--- config.mk ---
export PLATFORM = ihp-sg13g2
export DESIGN_NAME = mem_arbiter
export DESIGN_NICKNAME = d
export VERILOG_FILES = /design/src/rtl/mem_arbiter.sv
export SDC_FILE = /design/constraint.sdc
export NUM_CORES = 1
export LEC_CHECK = 0
export ABC_AREA = 1
export BUFFER_PORTS_ARGS = -buffer_cell sg13g2_buf_2
export CORE_ASPECT_RATIO = 2
export CORE_MARGIN = 17
export CORE_UTILIZATION = 41
export DETAILED_ROUTE_END_ITERATION = 7
export PLACE_DENSITY = 0.77
export SLEW_MARGIN = 20
export SYNTH_ARGS = -nofsm -noshare
export SYNTH_HDL_FRONTEND = slang
export SYNTH_SLANG_ARGS = --single-unit
--- constraint.sdc ---
create_clock -name CLK -period 1.6 [get_ports CLK]
set_clock_uncertainty 0.15 [all_clocks]
set_input_delay 0.32 -clock CLK [delete_from_list [all_inputs] [get_ports CLK]]
set_output_delay 0.32 -clock CLK [all_outputs]
set_load 0.005 [all_outputs]
--- src/rtl/mem_arbiter.sv ---
// Single-port RAM arbiter: data accesses beat instruction fetches.
// Define ARB_FAIRNESS_EN to bound fetch starvation at STARVE_LIMIT data grants.
module mem_arbiter #(
    parameter int ADDR_W       = 32,
    parameter int DATA_W       = 32,
    parameter int STARVE_LIMIT = 4
) (
    input  logic              CLK,
    input  logic              nRST,
    input  logic              iREN,
    input  logic [ADDR_W-1:0] iaddr,
    output logic              iwait,
    output logic [DATA_W-1:0] iload,
    input  logic              dREN,
    input  logic              dWEN,
    input  logic [ADDR_W-1:0] daddr,
    input  logic [DATA_W-1:0] dstore,
    output logic              dwait,
    output logic [DATA_W-1:0] dload,
    output logic              ramREN,
    output logic              ramWEN,
    output logic [ADDR_W-1:0] ramaddr,
    output logic [DATA_W-1:0] ramstore,
    input  logic [DATA_W-1:0] ramload,
    input  logic [1:0]        ramstate
);

    typedef enum logic [1:0] {
        IDLE   = 2'b00,
        IREAD  = 2'b01,
        DREAD  = 2'b10,
        DWRITE = 2'b11
    } state_t;

    localparam logic [1:0] RAM_ACCESS = 2'b10;

    state_t            state_q, state_d;
    logic [ADDR_W-1:0] ramaddr_q, ramaddr_d;
    logic [DATA_W-1:0] ramstore_q, ramstore_d;

    logic fair_force;
    logic grant_w, grant_r, grant_i;
    logic access;

    assign access = (ramstate == RAM_ACCESS);

    always_comb begin
        grant_w = 1'b0;
        grant_r = 1'b0;
        grant_i = 1'b0;
        if (state_q == IDLE) begin
            grant_i = fair_force || (iREN && !dWEN && !dREN);
            grant_w = dWEN && !fair_force;
            grant_r = dREN && !dWEN && !fair_force;
        end
    end

`ifdef ARB_FAIRNESS_EN
    localparam int CW = $clog2(STARVE_LIMIT + 1);
    localparam logic [CW-1:0] LIMIT = CW'(STARVE_LIMIT);

    logic [CW-1:0] starve_q, starve_d;

    assign fair_force = iREN && (starve_q >= LIMIT);

    always_comb begin
        starve_d = starve_q;
        if (state_q == IDLE) begin
            if (grant_i || !iREN) begin
                starve_d = '0;
            end else if ((grant_w || grant_r) && starve_q < LIMIT) begin
                starve_d = starve_q + 1'b1;
            end
        end
    end

    always_ff @(posedge CLK or negedge nRST) begin
        if (!nRST) begin
            starve_q <= '0;
        end else begin
            starve_q <= starve_d;
        end
    end
`else
    assign fair_force = 1'b0;
`endif

    always_comb begin
        state_d    = state_q;
        ramaddr_d  = ramaddr_q;
        ramstore_d = ramstore_q;
        iwait      = 1'b1;
        dwait      = 1'b1;
        iload      = '0;
        dload      = '0;
        ramREN     = 1'b0;
        ramWEN     = 1'b0;
        unique case (state_q)
            IDLE: begin
                if (grant_i) begin
                    state_d   = IREAD;
                    ramaddr_d = iaddr;
                end else if (grant_w) begin
                    state_d    = DWRITE;
                    ramaddr_d  = daddr;
                    ramstore_d = dstore;
                end else if (grant_r) begin
                    state_d   = DREAD;
                    ramaddr_d = daddr;
                end
            end
            IREAD: begin
                ramREN = 1'b1;
                if (access) begin
                    state_d = IDLE;
                    // A withdrawn request still lets the RAM finish, but sees nothing.
                    if (iREN) begin
                        iwait = 1'b0;
                        iload = ramload;
                    end
                end
            end
            DREAD: begin
                ramREN = 1'b1;
                if (access) begin
                    state_d = IDLE;
                    if (dREN) begin
                        dwait = 1'b0;
                        dload = ramload;
                    end
                end
            end
            DWRITE: begin
                ramWEN = 1'b1;
                if (access) begin
                    state_d = IDLE;
                    dwait   = !dWEN;
                end
            end
            default: state_d = IDLE;
        endcase
    end

    always_ff @(posedge CLK or negedge nRST) begin
        if (!nRST) begin
            state_q    <= IDLE;
            ramaddr_q  <= '0;
            ramstore_q <= '0;
        end else begin
            state_q    <= state_d;
            ramaddr_q  <= ramaddr_d;
            ramstore_q <= ramstore_d;
        end
    end

    assign ramaddr  = ramaddr_q;
    assign ramstore = ramstore_q;

endmodule

======== Word level (Yosys, flattened, before mapping) ========
Index checks and enable logic that the tools add are counted.
Widths: inputs -> output; s select.
cells by class
  reductions and logical operators ........ 12
  $lt $le $gt $ge ......................... 0
  div/mod/pow operators ................... 0
  $mul .................................... 0
  add/subtract/negate cells ............... 0
  eq/ne operators ......................... 6
  bitwise operators ....................... 1
  multiplexer cells ....................... 26
  shift operators ......................... 0
operators with widths
  cell                count
  $mux 32             9
  $mux 1              11
  $mux 2              4
  $eq 2x2->1 const B  3
  $ne 4x4->1 const B  1
  $pmux 2 s2          1
  $reduce_and 2->1    2
  $logic_and 1x1->1   3
  $reduce_and 3->1    1
  $reduce_bool 3->1   1
  $reduce_or 3->1     1
  $eq 2x1->1 const B  1
  $logic_not 1->1     2
  $logic_not 2->1     1
  $ne 2x1->1 const B  1
  $pmux 1 s2          1
  $reduce_or 2->1     1
  $not 1->1           1
word-level totals
  output and inout bits ................... 132
  memory bits (read-only) ................. 0
  bits in registers ....................... 66
  logic and storage cells ................. 48
  latch bits .............................. 0
  memories kept ........................... 0
  memory bits (writable) .................. 0
  bits of input ports ..................... 135

======== Logic depth before layout (Yosys ltp) ========
  depth in word-level cells ............... 7
  mapped depth ............................ 8
  depth with buffers taken out ............ 7

======== Least setup slack after synthesis ========
Ideal clock, no wire load.
  path kind ............................... input -> output
  from .................................... input port ramstate[0]
  to ...................................... output port iload[22]
  required time ........................... 1.130 ns
  slack ................................... 0.258 ns
  stages on the path ...................... 6
  buffers on the path ..................... 2
  data arrival time ....................... 0.872 ns
  cell sequence ........................... nand2b_1 > inv_1 > nand4_1 > buf_1 > buf_1 > nor2_1
between the ends
  word-level cells in the longest chain between the ends .. 3
RTL lines
  item             RTL line  source
  start, declared  25        input logic [1:0] ramstate
  $eq 2x2->1       45        assign access = (ramstate == RAM_ACCESS);
  $mux 32          114       if (access) begin
  $mux 32          98        unique case (state_q)
  end, declared    13        output logic [DATA_W-1:0] iload,
Every way passes these cells.

======== Final worst setup path ========
  from .................................... register state_q[1]
  to ...................................... output port dload[9]
between the ends
  word-level cells in the longest chain between the ends .. 2
RTL lines
  item                    RTL line  source
  start, declared         37        state_t state_q, state_d;
  start signal, assigned  150       state_q <= state_d;
  $eq 2x2->1              98
  $mux 32                 98
  end, declared           19        output logic [DATA_W-1:0] dload,
Every way passes these cells.

==> run_summary.xml <==
<?xml version="1.0" encoding="UTF-8"?>
<metrics>
  <group name="clocking">
    <metric name="clock_latency_on_the_worst_skew_pair" unit="ns">0.29</metric>
    <metric name="clockRootBuffer" unit="">buf_8</metric>
    <metric name="tritoncts_clock_tree" unit="">done</metric>
    <metric name="max-clock-path-buffers" unit="">2</metric>
    <metric name="htree_num_levels" unit="">4</metric>
    <metric name="cts.clk_slew.worst_paths" unit="ns">0.03</metric>
    <metric name="cts_buffers" unit="">17</metric>
    <metric name="clock-sinks" unit="">66</metric>
  </group>
  <group name="floorplan">
    <metric name="core_region_area" unit="mm^2">0.0152</metric>
    <metric name="floorplan.die_area" unit="mm^2">0.0256</metric>
    <metric name="top_level_ports" unit="">267</metric>
    <metric name="floorplan.initialDensity" unit="%">41.8</metric>
    <metric name="std_cell_rows" unit="">46</metric>
    <metric name="tap_cells" unit="">0</metric>
    <metric name="die_x" unit="um">122</metric>
    <metric name="die_height" unit="um">210</metric>
  </group>
  <group name="global_route">
    <metric name="total_routing_usage_reported_by_global_routing" unit="%">10.8</metric>
    <metric name="number_of_global_route_vias_before_repair" unit="">3924</metric>
    <metric name="initial_antenna_violation_count" unit="">0</metric>
    <metric name="grt_start_max_net_pins" unit="">17</metric>
    <metric name="gr-total-overflow" unit="">0</metric>
    <metric name="first_pass_grt_wire_length" unit="mm">29.9</metric>
  </group>
  <group name="timing">
    <metric name="timing.final.crit_share" unit="%">99.0</metric>
    <metric name="worst_tran_pin_value" unit="ns">0.287</metric>
    <metric name="fanout_violations" unit="">1</metric>
    <metric name="setup_total_negative_slack" unit="ns">0</metric>
    <metric name="unrepaired_setup_endpoints_after_global_routing" unit="">true</metric>
    <metric name="period_minus_slack" unit="ns">1.58</metric>
    <metric name="timing_hold_violations_final" unit="">0</metric>
    <metric name="final.setup.worst_slack" unit="ns">0.0168</metric>
    <metric name="slew_violations" unit="">0</metric>
    <metric name="slew_headroom" unit="%">88.5</metric>
    <metric name="max_freq" unit="GHz">0.632</metric>
    <metric name="setup_viol" unit="">0</metric>
  </group>
  <group name="logic_synthesis">
    <metric name="synth-seq-cells" unit="">66</metric>
    <metric name="postSynth.topFlopCell" unit="">dfrbpq_1</metric>
    <metric name="post_synth_num_cell_types" unit="">19</metric>
    <metric name="synth_top_cell_by_area" unit="">dfrbpq_1</metric>
    <metric name="syn_inst" unit="">440</metric>
    <metric name="yosysWarnings" unit="">1</metric>
    <metric name="synth-seq-area-share" unit="%">50.9</metric>
    <metric name="mappedNetlistArea" unit="mm^2">0.00635</metric>
    <metric name="mappedNetlistNets" unit="">575</metric>
    <metric name="yosysTopAreaCellShare" unit="%">50.9</metric>
    <metric name="synthesis.area_per_instance" unit="um^2">14.4</metric>
    <metric name="synth.top_cells.by_area" unit="">dfrbpq_1 51%, nand2_1 11%, mux2_1 9.1%, nor2_1 7.8%, inv_1 6.6%</metric>
  </group>
  <group name="drt">
    <metric name="residual_antenna_violating_net_count_after_detailed_routing" unit="">0</metric>
    <metric name="wire_per_inst" unit="um">27.2</metric>
    <metric name="vias_per_cell" unit="">5.15</metric>
    <metric name="routed-via-count" unit="">4013</metric>
    <metric name="post-route-drc-count" unit="">0</metric>
    <metric name="first_iter_violations" unit="">166</metric>
    <metric name="dr.pass1.iters" unit="">4</metric>
    <metric name="routed_wirelength" unit="mm">21.2</metric>
  </group>
  <group name="final_layout">
    <metric name="antenna-diode-count" unit="">0</metric>
    <metric name="syn_to_final_growth" unit="%">60.7</metric>
    <metric name="fillers" unit="">743</metric>
    <metric name="drive_gt1_share" unit="%">43.9</metric>
    <metric name="layoutNonFillerInstCount" unit="">779</metric>
    <metric name="final_net_count" unit="">902</metric>
  </group>
  <group name="placement">
    <metric name="number_of_input_and_output_port_buffers_inserted" unit="">266</metric>
    <metric name="gp_congestion" unit="">0.573</metric>
    <metric name="dpl_worst_slack" unit="ns">-0.0559</metric>
    <metric name="hpwl" unit="mm">17.5</metric>
    <metric name="dp.cells" unit="">736</metric>
  </group>
  <group name="pwr">
    <metric name="ir_drop" unit="uV">17600</metric>
    <metric name="pwr_density_cell" unit="mW/mm^2">792</metric>
    <metric name="static-leakage-power" unit="uW">0.406</metric>
  </group>
  <group name="outcome">
    <metric name="violations" unit="">max-fanout violations</metric>
    <metric name="run_status" unit="">finished with violations</metric>
  </group>
  <group name="critical_path">
    <metric name="critical_path.startpoint" unit="">state_q[1]</metric>
    <metric name="setup.worst_path.class" unit="">reg2out</metric>
    <metric name="critical_path_peak_fanout" unit="">6</metric>
    <metric name="startpoint_type" unit="">flip-flop</metric>
    <metric name="regToRegEndpoint" unit="">ramaddr[22]</metric>
    <metric name="cp_data_required_time" unit="ns">1.13</metric>
    <metric name="r2r_slack" unit="ns">0.13</metric>
    <metric name="worst_r2r_startpoint" unit="">state_q[0]</metric>
    <metric name="setup.worst_path.end_class" unit="">output pin</metric>
    <metric name="reg2reg_depth" unit="">8</metric>
    <metric name="crit_end" unit="">dload[9]</metric>
    <metric name="critical_path_arrival" unit="ns">1.11</metric>
  </group>
  <group name="worst_hold_path">
    <metric name="type_of_the_most_critical_hold_path" unit="">in2reg</metric>
  </group>
  <group name="run">
    <metric name="max_cap_violations" unit="">0</metric>
  </group>
</metrics>
-- layout make-up --
type / count / area (um^2) / area share, %
flip-flops and latches: 66 / 3240 / 31.7
clock buffers: 17 / 749 / 7.34
inverters: 79 / 439 / 4.30
clock inverters: 14 / 76.2 / 0.747
repair buffers: 329 / 3110 / 30.5
multi-input cells: 274 / 2600 / 25.4
-- critical path: stages, from the launching register on --
cell	delay (ns)
dfrbpq_2	0.21
nand3b_1	0.12
nor2_2	0.10
inv_2	0.06
buf_4	0.09
buf_4	0.09
nor2_1	0.07
buf_2	0.10
-- cell usage after synthesis, types with 2 or more instances --
cell and n:
inv_1 77, nand3_1 15, nand2_1 98, nand2_2 2, nand2b_1 26, dfrbpq_1 66, mux2_1 32, buf_1 12
buf_4 3, nor2_1 68, o21ai_1 28, buf_2 6
-- state kept, by name, indices dropped and copies added, names as in the netlist --
name and flops:
state_q 2, ramstore 32, ramaddr 32
-- metal layers --
layer	up-vias	track usage, %	routed length (um)
Metal5	-	0	0
Metal1	2047	-	-
Metal2	1835	28.9	12100
Metal4	0	0.331	813
Metal3	131	15.1	8240
-- per-stage QoR --
step	cell area [um^2]	hold slack (ns)	power [uW]	util, %
floorplan	6350	0.128	4610	-
global placement	9050	0.132	5770	59.6
detailed placement	9060	0.134	5860	59.7
CTS	9950	0.0559	8070	65.5
global route	10200	0.0561	8450	67.2
finish	10200	0.0733	8090	67.2
-- cells in the final DEF, fill, tap and decap left out --
cell	Yosys	final
nand2_1	98	98
buf_2	6	274
buf_16	0	18
nand2b_2	0	1
inv_4	1	1
nor3_2	1	1
inv_2	1	2
buf_4	3	9
a21oi_1	1	1
nand3b_1	1	1
buf_1	12	39
nand2_2	2	2
inv_1	77	90
o21ai_1	28	28
dfrbpq_2	0	2
dfrbpq_1	66	64
nor2_2	0	26
xor2_1	1	1
nand4_1	1	1
nand2b_1	26	25
nor2_1	68	42
mux2_1	32	32
buf_8	0	6
nand3_1	15	15
-- logic make-up after synthesis --
family | share of synthesized area [%]
buf+inv | 9.80
xor+xnor | 0.229
compound gates | 4.14
mux | 9.14
flops | 50.9
simple gates | 25.8
-- how the worst min path moves through the flow --
| stage | from | endpoint | slack, ns | cells after the start |
|---|---|---|---|---|
| final | dstore[20] | ramstore[20] | 0.07 | 2 |
| after global routing | dstore[23] | ramstore[23] | 0.06 | 2 |
| after CTS | dstore[20] | ramstore[20] | 0.06 | 2 |
| after detailed placement | ramaddr[6] | ramaddr[6] | 0.13 | 2 |
| after global placement | ramaddr[27] | ramaddr[27] | 0.13 | 2 |
| after floorplan | ramaddr[10] | ramaddr[10] | 0.13 | 2 |
-- what timing repair did --
| action | CTS | global route |
|---|---|---|
| setup buffers | 4 | 9 |
| resized for setup | 11 | 36 |
| setup endpoints to repair | 50 | 43 |
| pin swaps | 1 | 3 |
| hold buffers | 0 | 0 |
-- power by group --
| part | total (uW) | switching, uW | internal, uW |
|---|---|---|---|
| Sequential | 3640 | 279 | 3360 |
| Clock | 2130 | 613 | 1520 |
| Combinational | 2310 | 1100 | 1220 |
| Total | 8090 | 1990 | 6100 |
No activity file was read; power rests on OpenSTA's default activity.
